===== config.mk =====
export PLATFORM = asap7
export DESIGN_NAME = fetch_stall_ctrl
export DESIGN_NICKNAME = d
export VERILOG_FILES = /design/src/rtl/fetch_stall_ctrl_pkg.sv /design/src/rtl/fetch_stall_ctrl_sat_counter16.sv /design/src/rtl/fetch_stall_ctrl.sv
export SDC_FILE = /design/constraint.sdc
export NUM_CORES = 1
export LEC_CHECK = 0
export BUFFER_PORTS_ARGS = -buffer_cell BUFx2_ASAP7_75t_R
export CORE_ASPECT_RATIO = 2
export CORE_UTILIZATION = 40
export CORNER = BC
export CTS_BUF_LIST = BUFx8_ASAP7_75t_R
export DETAILED_ROUTE_END_ITERATION = 12
export PLACE_DENSITY_LB_ADDON = 0.15
export SLEW_MARGIN = 20
export SYNTH_ARGS = -nofsm -noshare
export SYNTH_HDL_FRONTEND = slang
export SYNTH_HIERARCHICAL = 1
export SYNTH_MINIMUM_KEEP_SIZE = 0
export SYNTH_SLANG_ARGS = --single-unit

===== constraint.sdc =====
# times in ps, capacitances in fF
create_clock -name clk_i -period 530 [get_ports clk_i]
set_clock_uncertainty 20 [all_clocks]
set_input_delay 53 -clock clk_i [delete_from_list [all_inputs] [get_ports clk_i]]
set_output_delay 53 -clock clk_i [all_outputs]
set_load 1 [all_outputs]

===== src/rtl/fetch_stall_ctrl_pkg.sv =====
// Shared CPU constants for the fetch stage: FSM encoding, NOP word,
// PC step and the stall run-length timeout threshold.
package fetch_stall_ctrl_pkg;

    typedef enum logic [1:0] {
        ST_BOOT    = 2'd0,
        ST_RUN     = 2'd1,
        ST_STALLED = 2'd2
    } fetch_state_t;

    localparam logic [31:0] NOP_INSTR      = 32'h0000_0000;
    localparam logic [31:0] PC_INCR        = 32'd4;
    localparam logic [3:0]  TIMEOUT_THRESH = 4'd15;

    function automatic logic [31:0] next_pc(input logic [31:0] pc);
        return pc + PC_INCR;
    endfunction

endpackage


===== src/rtl/fetch_stall_ctrl_sat_counter16.sv =====
// 16-bit event counter that sticks at 0xFFFF instead of wrapping.
// Synchronous active-low reset.
module sat_counter16 (
    input  logic        clk,
    input  logic        rst_n,
    input  logic        inc,
    output logic [15:0] count
);

    always_ff @(posedge clk) begin
        if (!rst_n) begin
            count <= 16'h0000;
        end else if (inc && (count != 16'hFFFF)) begin
            count <= count + 16'h0001;
        end
    end

endmodule


===== src/rtl/fetch_stall_ctrl.sv =====
// Fetch-stage PC and IF/ID register control with stall/flush handling,
// stall/flush statistics and a sticky long-stall timeout flag.
module fetch_stall_ctrl (
    input  logic        clk_i,
    input  logic        rst_i,
    input  logic        stall_pc_i,
    input  logic        stall_ifid_i,
    input  logic        flush_i,
    input  logic [31:0] target_i,
    input  logic [31:0] instr_i,
    output logic [31:0] pc_o,
    output logic [31:0] ifid_pc4_o,
    output logic [31:0] ifid_instr_o,
    output logic        ifid_valid_o,
    output logic [15:0] stall_cnt_o,
    output logic [15:0] flush_cnt_o,
    output logic        timeout_o
);

    import fetch_stall_ctrl_pkg::*;

    fetch_state_t state_q, state_d;
    logic [31:0]  pc_q, pc_d;
    logic [31:0]  ifid_pc4_q, ifid_pc4_d;
    logic [31:0]  ifid_instr_q, ifid_instr_d;
    logic         ifid_valid_q, ifid_valid_d;
    logic [3:0]   run_len_q, run_len_d;
    logic         timeout_q, timeout_d;
    logic         stall_inc;
    logic         flush_inc;

    always_ff @(posedge clk_i) begin
        if (!rst_i) begin
            state_q <= ST_BOOT;
        end else begin
            state_q <= state_d;
        end
    end

    // Datapath registers share the FSM's reset so a reset mid-stall or
    // mid-flush leaves nothing behind.
    always_ff @(posedge clk_i) begin
        if (!rst_i) begin
            pc_q         <= 32'h0;
            ifid_pc4_q   <= 32'h0;
            ifid_instr_q <= NOP_INSTR;
            ifid_valid_q <= 1'b0;
            run_len_q    <= 4'h0;
            timeout_q    <= 1'b0;
        end else begin
            pc_q         <= pc_d;
            ifid_pc4_q   <= ifid_pc4_d;
            ifid_instr_q <= ifid_instr_d;
            ifid_valid_q <= ifid_valid_d;
            run_len_q    <= run_len_d;
            timeout_q    <= timeout_d;
        end
    end

    always_comb begin
        state_d      = state_q;
        pc_d         = pc_q;
        ifid_pc4_d   = ifid_pc4_q;
        ifid_instr_d = ifid_instr_q;
        ifid_valid_d = ifid_valid_q;
        run_len_d    = run_len_q;
        timeout_d    = timeout_q;
        stall_inc    = 1'b0;
        flush_inc    = 1'b0;

        case (state_q)
            ST_BOOT: begin
                state_d      = ST_RUN;
                ifid_pc4_d   = 32'h0;
                ifid_instr_d = NOP_INSTR;
                ifid_valid_d = 1'b0;
                run_len_d    = 4'h0;
            end
            default: begin
                if (flush_i) begin
                    state_d      = ST_RUN;
                    pc_d         = target_i;
                    ifid_pc4_d   = 32'h0;
                    ifid_instr_d = NOP_INSTR;
                    ifid_valid_d = 1'b0;
                    run_len_d    = 4'h0;
                    flush_inc    = 1'b1;
                end else begin
                    if (!stall_pc_i) begin
                        pc_d = next_pc(pc_q);
                    end
                    if (!stall_ifid_i) begin
                        state_d      = ST_RUN;
                        ifid_pc4_d   = next_pc(pc_q);
                        ifid_instr_d = instr_i;
                        ifid_valid_d = 1'b1;
                        run_len_d    = 4'h0;
                    end else begin
                        // Run length counts stalled cycles; the cycle that
                        // finds it already at threshold is the 16th in a row.
                        state_d   = ST_STALLED;
                        stall_inc = 1'b1;
                        if (run_len_q == TIMEOUT_THRESH) begin
                            timeout_d = 1'b1;
                        end else begin
                            run_len_d = run_len_q + 4'h1;
                        end
                    end
                end
            end
        endcase
    end

    sat_counter16 u_stall_cnt (
        .clk   (clk_i),
        .rst_n (rst_i),
        .inc   (stall_inc),
        .count (stall_cnt_o)
    );

    sat_counter16 u_flush_cnt (
        .clk   (clk_i),
        .rst_n (rst_i),
        .inc   (flush_inc),
        .count (flush_cnt_o)
    );

    assign pc_o         = pc_q;
    assign ifid_pc4_o   = ifid_pc4_q;
    assign ifid_instr_o = ifid_instr_q;
    assign ifid_valid_o = ifid_valid_q;
    assign timeout_o    = timeout_q;

endmodule


## Yosys cells after proc, flatten, opt, wreduce, memory -nomap -nowiden

Index checks and enable logic that the tools add are counted.

| storage, ports and cells | value |
|---|---|
| bits in registers | 136 |
| bits of input ports | 69 |
| output and inout bits | 130 |
| word-level logic and storage cells | 39 |

| operators by class | value |
|---|---|
| add/subtract/negate cells | 4 |
| equal/unequal tests | 4 |
| mux-type cells | 10 |
| bitwise operators | 4 |
| reduce and logical (&&, ||, !) cells | 7 |

Operators by type and width:

| cell | count |
|---|---|
| $mux 32 | 2 |
| $add 16x1->16 const B | 2 |
| $add 32x3->32 const B | 1 |
| $ne 16x16->1 const B | 2 |
| $mux 1 | 7 |
| $add 4x1->4 const B | 1 |
| $eq 4x4->1 const B | 1 |
| $not 1->1 | 4 |
| $reduce_and 4->1 | 1 |
| $reduce_or 4->1 | 1 |
| $reduce_or 3->1 | 1 |
| $logic_and 1x1->1 | 2 |
| $logic_not 2->1 | 1 |
| $mux 2 | 1 |
| $ne 2x1->1 const B | 1 |
| $reduce_and 2->1 | 1 |

## Logic depth before layout (Yosys ltp)

Gate-level depths: netlist of the first run.

| depth | value |
|---|---|
| depth after elaboration | 4 |
| gate-level depth with buffers | 9 |
| gate-level depth less buffers | 8 |

## Hierarchy

Netlist of the first run, hierarchy kept.

Modules (own cells, without submodules):

| module | times used | cells each | area each (um^2) | sequential area each (um^2) |
|---|---|---|---|---|
| fetch_stall_ctrl | 1 | 538 | 69.372 | 30.326 |
| sat_counter16 | 2 | 94 | 12.028 | 4.666 |

## Worst setup path after synthesis of the first run

No wires, ideal clock.

| path | value |
|---|---|
| path kind | input -> register |
| start point | input flush_i |
| end point | register u_flush_cnt.count[9] |
| library setup time | 15.0 ps |
| arrival time | 239.9 ps |
| required time | 495.0 ps |
| path slack | 255.1 ps |
| stages on the path | 9 |
| buffers on the path | 2 |
| cell sequence | BUFx2 > BUFx2 > NAND2x1 > INVx1 > INVx1 > OR4x2 > OR4x1 > XNOR2x2 > AND2x2 |

| between the ends | value |
|---|---|
| longest elaborated chain between the ends | 3 |

Ends and longest elaborated chain:

| element | RTL line | source |
|---|---|---|
| start: declaration | fetch_stall_ctrl.sv:8 | `input logic flush_i,` |
| $mux 1 | fetch_stall_ctrl.sv:80 | `if (flush_i) begin` |
| $mux 1 | fetch_stall_ctrl.sv:71 | `case (state_q)` |
| named net flush_inc | fetch_stall_ctrl.sv:30 | `logic flush_inc;` |
| $logic_and 1x1->1 | fetch_stall_ctrl_sat_counter16.sv:13 | `end else if (inc && (count != 16'hFFFF)) begin` |
| end signal: assignment | fetch_stall_ctrl_sat_counter16.sv:14 | `count <= count + 16'h0001;` |
| end: declaration | fetch_stall_ctrl_sat_counter16.sv:7 | `output logic [15:0] count` |

The timed path passes the listed nets, and every way through them passes these cells.
A chain may end at the register's enable or synchronous reset.

## Worst setup path after layout of the first run

| path | value |
|---|---|
| start point | register pc_q[2], in the netlist pc_o[2] |
| end point | register ifid_pc4_q[26], in the netlist ifid_pc4_o[26] |

| between the ends | value |
|---|---|
| longest elaborated chain between the ends | 1 |

Ends and longest elaborated chain:

| element | RTL line | source |
|---|---|---|
| start: declaration | fetch_stall_ctrl.sv:23 | `logic [31:0] pc_q, pc_d;` |
| start signal: assignment | fetch_stall_ctrl.sv:51 | `pc_q <= pc_d;` |
| $add 32x3->32 | fetch_stall_ctrl_pkg.sv:16 | `return pc + PC_INCR;` |
| end signal: assignment | fetch_stall_ctrl.sv:52 | `ifid_pc4_q <= ifid_pc4_d;` |
| end: declaration | fetch_stall_ctrl.sv:24 | `logic [31:0] ifid_pc4_q, ifid_pc4_d;` |

Every way passes these cells.

==> results.py, run 1 <==
metrics = {
    "logic_synthesis": {
        "syn_area_um2": 93.4,
        "yosys.area_share.xor_xnor": 0.0517,
        "yosys.area_share.adder": 0,
        "ys_top_cells_by_count": "141 x INVx1, 136 x DFFHQNx1, 61 x AO32x1",
        "synth-async-reset-ratio": 0,
        "yosysUniqueCellTypes": 35,
        "ys.flop_type": "DFFHQNx1",
        "synth_warnings": 34,
        "synth-simple-area-share": 0.193,
        "yosysMostFrequentCell": "INVx1",
        "ys_ff_latch": 136,
        "synth_compound_area_frac": 0.230,
        "synth_comb_area_leader": "compound AO/OA/AOI/OAI gates",
        "synth_top_area_share": 0.424,
        "yosysTopAreaCell": "DFFHQNx1",
        "synth_seq_area_share": 0.424,
        "ys_top_cells_by_area": "DFFHQNx1 42%, AO32x1 7.6%, INVx1 6.6%, XNOR2x2 4.6%, AO21x1 3.7%",
        "syn_area_per_cell_um2": 0.129,
        "synth_fp_nets": 795,
        "syn_inst": 726,
    },
    "clock_tree": {
        "clkTransAtPathRegs_ps": 14,
        "cts_setup_buffers": 0,
        "cts-buffers-inserted": 17,
        "cts_sinks": 136,
        "holdBufCountCts": 33,
        "clkLatencyLatePin_ps": 51,
        "cts_tree": "done",
        "clockBufferDepth": 2,
        "cts_resized": 0,
        "root_buffer": "BUFx8",
        "htree_levels": 4,
    },
    "worst_setup_path": {
        "critPathSlowestCell": "OR4x1",
        "cpMostUsedCell": "OR5x1",
        "path_class": "flip-flop to flip-flop",
        "worstSetupStartpointType": "flip-flop",
        "critPathBufInv": 0,
        "worstPathArrival_ps": 330,
        "reg2reg_depth": 5,
        "end_kind": "flip-flop",
        "cp_max_fo": 17,
        "cp_slowest_stage_delay_ps": 75,
        "required_ps": 548,
        "cp_num_cells": 5,
        "path_delay_family": "simple AND/OR/NAND/NOR gates",
        "critical_path.startpoint": "pc_o[2]$_SDFFE_PN0P_",
        "path_cells": "OR5x1 > OR4x1 > OR5x1 > NAND2x1 > AO32x1",
        "r2r_start": "pc_o[2]$_SDFFE_PN0P_",
    },
    "finish": {
        "fin_cells": 1110,
        "fillCellCount": 1286,
        "diodes": 0,
        "nets": 1008,
        "syn2layout_area_growth_pct": 24.9,
        "drive_above_1_share": 0.420,
    },
    "sta": {
        "setup_violations": 0,
        "min_period_ps": 311,
        "fmax_ghz": 3.21,
        "timing.final.crit_share": 0.588,
        "slew_violations": 0,
        "tns_ps": 0,
        "hold_viol": 0,
        "worst_slew_pin_slew_ps": 214,
        "rsz0062_at_grt": "false",
        "slew_headroom": 0.330,
    },
    "worst_hold_path": {
        "hp-start": "instr_i[31]",
        "min_delay_path_depth": 3,
        "hold_class": "primary input to flip-flop",
    },
    "place": {
        "hpwl_um": 1780,
        "place_congestion": 0.537,
        "portBuffers": 198,
        "place_inst": 1044,
    },
    "floorplan": {
        "fp.dieH_um": 23.6,
        "die_x_um": 12.8,
        "design.core.area_um2": 229,
        "rows": 79,
        "die_area_um2": 302,
        "start_util": 0.408,
        "ios": 199,
    },
    "global_route": {
        "grt_first_pass_wirelength_um": 3750,
        "overflow": 0,
        "grt_max_degree": 73,
        "track_usage": 0.0991,
        "grt_pass1_vias": 7254,
    },
    "detailed_routing": {
        "ant_nets": 0,
        "first_pass_iters": 4,
        "via_count": 7502,
        "wl_per_cell_um": 2.21,
        "first_iter_violations": 138,
        "wirelength_um": 2450,
        "avgViaCountPerCell": 6.76,
        "drc": 0,
    },
    "status": {
        "status": "finished clean",
    },
    "power": {
        "clkPwrFrac": 0.398,
        "swShare": 0.272,
        "p_leak_nw": 71.5,
        "intPower_mw": 0.622,
        "ir_drop_mv": 4.32,
        "seqPwrFrac": 0.484,
        "power.density_nw_per_um2": 7320,
        "power_frac_comb": 0.118,
        "power.switching_mw": 0.232,
    },
    "job": {
        "maxCapViolCount": 0,
    },
}
==> kinds of logic (layout without fill, tap and decap cells) <==
kind of cell              Yosys count  count (layout)
buffers and inverters             184             410
xor gates and xnor gates           30              30
AOI/OAI and AO/OA                 189             189
DFF                               136             136
and+or+nand+nor                   187             187
==> layout make-up <==
cell class	instances	area, um^2	area share
inverters	142	6.23	0.0534
clock inverters	14	1.43	0.0122
repair buffers	236	17.3	0.148
clock buffers	18	3.15	0.0270
well taps	158	4.61	0.0395
flip-flops and latches	136	39.7	0.340
multi-input cells	406	44.3	0.380
==> through the flow <==
step	utilization	area (um^2)	setup WS (ps)	power, mW	hold slack, ps
2_1_floorplan	-	93.4	255	0.490	14.4
3_3_place_gp	0.478	110	198	0.521	15.3
3_5_place_dp	0.478	110	194	0.521	15.4
4_1_cts	0.509	117	221	0.860	1.25
5_1_grt	0.509	117	212	0.876	2.22
6_report	0.509	117	219	0.854	5.19
==> per-layer routing <==
| layer | wire, um | part of all wire | up-vias | GRT usage |
|---|---|---|---|---|
| M4 | 209 | 0.085 | 118 | 0.0409 |
| M6 | 0 | 0 | 0 | 0 |
| M1 | - | - | 2946 | - |
| M7 | 0 | 0 | - | 0 |
| M2 | 823 | 0.34 | 3995 | 0.181 |
| M3 | 1290 | 0.53 | 443 | 0.217 |
| M5 | 128 | 0.052 | 0 | 0.0422 |
==> placed cells by master (no fill, tap or decap), drive strengths merged <==
cell type / count
OR4: 31
AO31: 4
OAI21: 16
OAI22: 4
AO21: 39
OA31: 1
AND3: 30
INV: 155
AOI21: 15
XNOR2: 28
NAND2: 20
AO22: 3
OA21: 28
OA211: 13
AO221: 2
AO32: 61
NOR3: 6
NOR2: 16
XOR2: 2
DFFHQN: 136
BUF: 254
AOI211: 3
AND2: 28
OR5: 5
OR3: 23
AND4: 10
OR2: 12
AND5: 6
CKINVDC: 1
==> power by group through the flow <==
stage | logic, mW | registers [mW] | clock network (mW)
after CTS | 0.101 | 0.414 | 0.346
after floorplan | 0.0668 | 0.423 | 0
final | 0.101 | 0.414 | 0.340
after detailed placement | 0.0952 | 0.426 | 0
after global placement | 0.0948 | 0.426 | 0
after global routing | 0.106 | 0.414 | 0.357
==> worst paths after layout <==
| path | slack (ps) | endpoint |
|---|---|---|
| worst min register to register | 16 | ifid_pc4_o[27]$_SDFFE_PP0N_ |
| worst min-delay path | 5 | ifid_instr_o[31]$_SDFFE_PP0N_ |
| worst max-delay path | 219 | ifid_pc4_o[26]$_SDFFE_PP0N_ |
| worst max register to register | 219 | ifid_pc4_o[26]$_SDFFE_PP0N_ |
==> sequential cells by signal (all words and copies together), names as in the netlist <==
register / flops
pc_o: 32
run_len_q: 4
u_flush_cnt/count: 16
state_q: 2
timeout_o: 1
u_stall_cnt/count: 16
ifid_pc4_o: 32
ifid_valid_o: 1
ifid_instr_o: 32
==> worst min-delay path: stages <==
cell,delay [ps]
BUFx2,10
BUFx2,12
AO32x1,13
Power figures use the tool's default switching activity.
==> inputs of run 2 (changes only) <==
==> constraint.sdc (replaced) <==
# times in ps, capacitances in fF
create_clock -name clk_i -period 300 [get_ports clk_i]
set_clock_uncertainty 20 [all_clocks]
set_input_delay 30 -clock clk_i [delete_from_list [all_inputs] [get_ports clk_i]]
set_output_delay 30 -clock clk_i [all_outputs]
set_load 1 [all_outputs]
==> run 2 against run 1 <==
Against the previous run:
- power up 80%
- via count up 5.5%
- sequential share of layout area down 2.5 points
- critical path depth up 1
- non-clock buffer count up 126
- largest power group unchanged
- highest routed layer unchanged
==> results.py, run 2 (synthesis gave the netlist of run 1 again) <==
metrics = {
    "worst_setup_path": {
        "worstSetupStartpointType": "flip-flop",
        "reg2reg_depth": 6,
        "required_ps": 316,
        "reg2reg_to": "ifid_pc4_o[27]$_SDFFE_PP0N_",
        "path_class": "flip-flop to flip-flop",
        "r2r_start": "pc_o[3]$_SDFFE_PN0P_",
        "reg2reg_slack_ps": 42,
        "worstPathArrival_ps": 275,
        "end_kind": "flip-flop",
        "cp_max_fo": 9,
    },
    "sta": {
        "worst_slew_pin_slew_ps": 113,
        "rsz0062_at_grt": "false",
        "slew_headroom": 0.647,
        "fmax_ghz": 3.87,
        "hold_viol": 0,
        "tns_ps": 0,
        "slew_violations": 0,
        "min_period_ps": 258,
        "setup_violations": 0,
        "timing.final.crit_share": 0.861,
    },
    "detailed_routing": {
        "drc": 0,
        "via_count": 7913,
        "first_iter_violations": 85,
        "first_pass_iters": 4,
        "wirelength_um": 2560,
        "ant_nets": 0,
        "avgViaCountPerCell": 6.40,
        "wl_per_cell_um": 2.07,
    },
    "floorplan": {
        "die_area_um2": 302,
        "rows": 79,
        "die_x_um": 12.8,
        "ios": 199,
        "start_util": 0.408,
        "design.core.area_um2": 229,
        "fp.dieH_um": 23.6,
    },
    "status": {
        "status": "finished clean",
    },
    "clock_tree": {
        "cts_tree": "done",
        "clockBufferDepth": 2,
        "clkTransAtPathRegs_ps": 13,
        "clkLatencyLatePin_ps": 49,
        "cts_sinks": 136,
        "cts-buffers-inserted": 17,
        "cts_resized": 0,
        "htree_levels": 4,
        "cts_setup_buffers": 0,
        "root_buffer": "BUFx8",
    },
    "global_route": {
        "overflow": 0,
        "grt_first_pass_wirelength_um": 3910,
        "grt_pass1_vias": 7786,
        "track_usage": 0.103,
        "grt_max_degree": 48,
    },
    "finish": {
        "drive_above_1_share": 0.489,
        "final_common_cell": "BUFx2",
        "fin_util": 0.550,
        "final_area_um2": 126,
        "diodes": 0,
        "nets": 1134,
        "layout_common_cells": "344 x BUFx2, 141 x INVx1, 136 x DFFHQNx1",
        "syn2layout_area_growth_pct": 34.9,
        "fillCellCount": 1282,
    },
    "place": {
        "portBuffers": 198,
        "postPlaceCellArea_um2": 111,
        "place_congestion": 0.539,
        "hpwl_um": 1870,
    },
    "power": {
        "p_leak_nw": 78.6,
        "power.density_nw_per_um2": 12200,
        "ir_drop_mv": 6.83,
    },
    "worst_hold_path": {
        "hold_class": "primary input to flip-flop",
        "whs_endpoint": "pc_o[17]$_SDFFE_PN0P_",
        "hp-start": "target_i[17]",
        "min_delay_path_depth": 5,
    },
    "job": {
        "maxCapViolCount": 0,
    },
}
run 2: power by group:
part / total, mW / internal [mW] / switching (mW) / leakage (nW)
clock network: 0.602 / 0.299 / 0.303 / 3.65
logic: 0.210 / 0.112 / 0.0974 / 52.6
registers: 0.729 / 0.709 / 0.0200 / 22.3
total: 1.54 / 1.12 / 0.420 / 78.6
run 2: what timing repair did:
item                                    in CTS  in global routing
endpoints found under the setup margin       0                  0
hold buffers                               146                  0
endpoints found under the hold margin       71                  0
run 2: through the flow:
step	setup slack (ps)	hold WS, ps	total power [mW]	std cells
after floorplan	38.8	5.93	0.866	726
after global placement	45.8	15.4	0.925	1058
after detailed placement	44.4	15.6	0.925	1058
after CTS	41.9	0.213	1.55	1236
after global routing	36.8	0.576	1.58	1236
final	41.8	2.97	1.54	1236
run 2: worst max-delay path by stage:
stage | slack, ps | start | endpoint
finish | 42 | pc_o[3]$_SDFFE_PN0P_ | ifid_pc4_o[27]$_SDFFE_PP0N_
global route | 37 | pc_o[9]$_SDFFE_PN0P_ | ifid_pc4_o[26]$_SDFFE_PP0N_
CTS | 42 | pc_o[3]$_SDFFE_PN0P_ | ifid_pc4_o[27]$_SDFFE_PP0N_
detailed placement | 44 | pc_o[3]$_SDFFE_PN0P_ | pc_o[27]$_SDFFE_PN0P_
global placement | 46 | pc_o[9]$_SDFFE_PN0P_ | ifid_pc4_o[26]$_SDFFE_PP0N_
floorplan | 39 | state_q[0]$_SDFF_PN0_ | u_stall_cnt/count[9]$_SDFFE_PN0P_
run 2: critical path, stage by stage (launching register included):
cell and delay (ps):
DFFHQNx1 50, OR5x1 41, BUFx3 23, OR4x1 38, OR4x1 40, AO21x1 20
OAI22x1 10
run 2: final cells by class:
| class | instances | area [um^2] | share of cell area |
|---|---|---|---|
| Tap cell | 158 | 4.61 | 0.0366 |
| Clock buffer | 18 | 3.15 | 0.0250 |
| Timing Repair Buffer | 362 | 26.8 | 0.213 |
| Multi-Input combinational cell | 406 | 44.3 | 0.352 |
| Inverter | 142 | 6.23 | 0.0494 |
| Sequential cell | 136 | 39.7 | 0.315 |
| Clock inverter | 14 | 1.22 | 0.00972 |
run 2: per-layer routing:
metal / wire [um] / track usage / vias to the layer above
M3: 1380 / 0.232 / 417
M7: 0 / 0 / -
M1: - / - / 3198
M2: 842 / 0.181 / 4177
M5: 126 / 0.0418 / 0
M6: 0 / 0 / 0
M4: 209 / 0.0409 / 121
==> inputs of run 3 (changes only) <==
--- a/config.mk
+++ b/config.mk
@@ -15,6 +15,4 @@
 export SLEW_MARGIN = 20
 export SYNTH_ARGS = -nofsm -noshare
 export SYNTH_HDL_FRONTEND = slang
-export SYNTH_HIERARCHICAL = 1
-export SYNTH_MINIMUM_KEEP_SIZE = 0
 export SYNTH_SLANG_ARGS = --single-unit
==> run 3 against run 2 <==
Against the previous run:
- synthesized cell count down 0.28%
- area after synthesis fell by 0.47%
- cell count shrank 0.73%
- sequential power barely moved
- routed wire length fell by 1.6%
- critical path type unchanged
- hold slack got worse by 0.78 ps
- critical path depth down 1
- largest cell class unchanged
- register-to-register slack lost 5 ps
==> results.py, run 3 <==
metrics = {
    "worst_setup_path": {
        "r2r_start": "pc_o[6]$_SDFFE_PN0P_",
        "cp_slowest_stage_delay_ps": 49,
        "path_cells": "OR4x1 > OR4x1 > OR4x1 > XNOR2x2 > AO32x1",
        "critPathSlowestCell": "DFFHQNx1",
        "path_delay_family": "simple AND/OR/NAND/NOR gates",
        "required_ps": 320,
        "reg2reg_to": "ifid_pc4_o[26]$_SDFFE_PP0N_",
        "path_class": "flip-flop to flip-flop",
        "critPathBufInv": 0,
        "worstSetupEndpoint": "ifid_pc4_o[26]$_SDFFE_PP0N_",
        "cp_num_cells": 5,
        "reg2reg_depth": 5,
        "cp_max_fo": 8,
        "worstSetupStartpointType": "flip-flop",
        "reg2reg_slack_ps": 37,
        "critical_path.startpoint": "pc_o[6]$_SDFFE_PN0P_",
        "end_kind": "flip-flop",
        "worstPathArrival_ps": 284,
        "cpMostUsedCell": "OR4x1",
    },
    "detailed_routing": {
        "first_iter_violations": 139,
        "wl_per_cell_um": 2.05,
        "drc": 0,
        "wirelength_um": 2520,
        "m3WireLength_um": 1310,
        "first_pass_iters": 4,
        "avgViaCountPerCell": 6.53,
        "via_count": 8008,
        "m2Wirelength_um": 843,
        "m4_length_um": 257,
        "ant_nets": 0,
    },
    "logic_synthesis": {
        "synth_warnings": 1,
        "ys.flop_type": "DFFHQNx1",
        "synth_seq_area_share": 0.426,
        "synth_top_area_share": 0.426,
        "ys_top_cells_by_count": "141 x INVx1, 136 x DFFHQNx1, 60 x AO32x1",
        "syn_inst": 724,
        "syn_area_um2": 93.0,
        "ys_ff_latch": 136,
        "synth-async-reset-ratio": 0,
        "synth_fp_nets": 793,
        "syn_area_per_cell_um2": 0.128,
        "yosysUniqueCellTypes": 35,
        "yosysMostFrequentCell": "INVx1",
        "ys_top_cells_by_area": "DFFHQNx1 43%, AO32x1 7.5%, INVx1 6.6%, OAI21x1 3.6%, AO21x1 3.3%",
        "yosysTopAreaCell": "DFFHQNx1",
    },
    "status": {
        "status": "finished clean",
    },
    "floorplan": {
        "ios": 199,
        "rows": 79,
        "start_util": 0.406,
        "die_x_um": 12.8,
        "design.core.area_um2": 229,
        "die_area_um2": 301,
        "fp.dieH_um": 23.6,
    },
    "clock_tree": {
        "cts_sinks": 136,
        "cts-buffers-inserted": 17,
        "clockBufferDepth": 2,
        "clkTransAtPathRegs_ps": 12,
        "cts_tree": "done",
        "cts_resized": 0,
        "htree_levels": 4,
        "clkLatencyLatePin_ps": 49,
        "root_buffer": "BUFx8",
    },
    "sta": {
        "hold_viol": 0,
        "fmax_ghz": 3.80,
        "fin_hold_ws_ps": 2.19,
        "slew_violations": 0,
        "min_period_ps": 263,
        "tns_ps": 0,
        "timing.final.crit_share": 0.878,
        "rsz0062_at_grt": "false",
        "slew_headroom": 0.629,
        "worst_slew_pin_slew_ps": 119,
        "setup_violations": 0,
    },
    "finish": {
        "fin_cells": 1227,
        "nets": 1125,
        "final_common_cell": "BUFx2",
        "diodes": 0,
        "syn2layout_area_growth_pct": 34.4,
        "fin_util": 0.545,
        "drive_above_1_share": 0.458,
        "layout_common_cells": "343 x BUFx2, 141 x INVx1, 136 x DFFHQNx1",
    },
    "global_route": {
        "grt_max_degree": 67,
        "overflow": 0,
        "grt_pass1_vias": 7810,
        "track_usage": 0.101,
        "grt_first_pass_wirelength_um": 3860,
    },
    "power": {
        "p_leak_nw": 76.3,
        "ir_drop_mv": 7.27,
        "power.density_nw_per_um2": 12300,
    },
    "place": {
        "hpwl_um": 1780,
        "portBuffers": 198,
        "place_congestion": 0.548,
        "place_inst": 1050,
    },
    "job": {
        "maxCapViolCount": 0,
    },
    "worst_hold_path": {
        "min_delay_path_depth": 5,
        "hold_class": "primary input to flip-flop",
    },
}
[run 3: cell count changes in the layout (fill, tap and decap cells not counted), moves of 4 or more]
cell / before / now
AND4x2: 8 / 0
NOR2x1: 16 / 6
OR4x2: 6 / 0
OR2x2: 12 / 18
OR3x1: 22 / 33
OAI21x1: 16 / 29
OA211x2: 13 / 22
AND2x2: 28 / 17
XNOR2x2: 27 / 14
AO21x1: 39 / 35
OA21x2: 28 / 19
AOI21x1: 15 / 19
NAND2x1: 18 / 26
[run 3: logic make-up after synthesis]
| logic type | count (synthesis) | synth area share |
|---|---|---|
| AO/OA/AOI/OAI | 207 | 0.260 |
| XOR/XNOR | 18 | 0.0314 |
| AND/OR/NAND/NOR | 176 | 0.178 |
| buffers and inverters | 187 | 0.104 |
| flip-flops | 136 | 0.426 |
[run 3: final cells by class]
class,count,area [um^2]
timing repair buffer,359,26.5
inverter,141,6.17
clock buffer,20,3.50
clock inverter,12,0.904
multi-input combinational,401,43.7
sequential,136,39.7
tap,158,4.61
fill,1233,104
[run 3: metal layers]
layer  GRT usage  share of wire  vias to the layer above
M1             -              -                     3184
M6             0              0                        2
M2         0.188           0.34                     4246
M4        0.0480           0.10                      102
M7             0              0                        -
M3         0.218           0.52                      472
M5        0.0351          0.040                        2
[run 3: where the power goes]
group          total, mW  switching, mW  internal (mW)
combinational      0.212          0.100          0.111
sequential         0.729         0.0188          0.710
clock              0.602          0.283          0.319
[run 3: per-stage QoR]
step                setup slack [ps]  power (mW)  cell area (um^2)
global route                    31.5        1.58               125
finish                          36.6        1.54               125
global placement                31.6       0.926               110
floorplan                       59.8       0.870              93.0
detailed placement              29.8       0.926               110
CTS                             39.8        1.55               125
[run 3: timing repair]
action	4_1_cts	5_1_grt
setup endpoints to repair	0	0
setup buffers	0	0
hold buffers	145	0
hold endpoints to repair	64	0
[run 3: how the worst min path moves through the flow]
stage                               startpoint                       endpoint  slack (ps)
floorplan                          instr_i[14]  ifid_instr_o[14]$_SDFFE_PP0N_          13
global placement    ifid_pc4_o[7]$_SDFFE_PP0N_     ifid_pc4_o[7]$_SDFFE_PP0N_          15
detailed placement  ifid_pc4_o[9]$_SDFFE_PP0N_     ifid_pc4_o[9]$_SDFFE_PP0N_          16
CTS                               target_i[11]          pc_o[11]$_SDFFE_PN0P_         0.7
global route                      target_i[12]          pc_o[12]$_SDFFE_PN0P_           2
finish                            target_i[11]          pc_o[11]$_SDFFE_PN0P_           2
[run 3: worst register-to-register path, delay by kind of cell (launching register included)]
kind	cells	stage delay, ps
AO/OA/AOI/OAI	1	17
flip-flops	1	49
XOR/XNOR	1	26
AND/OR/NAND/NOR	3	143
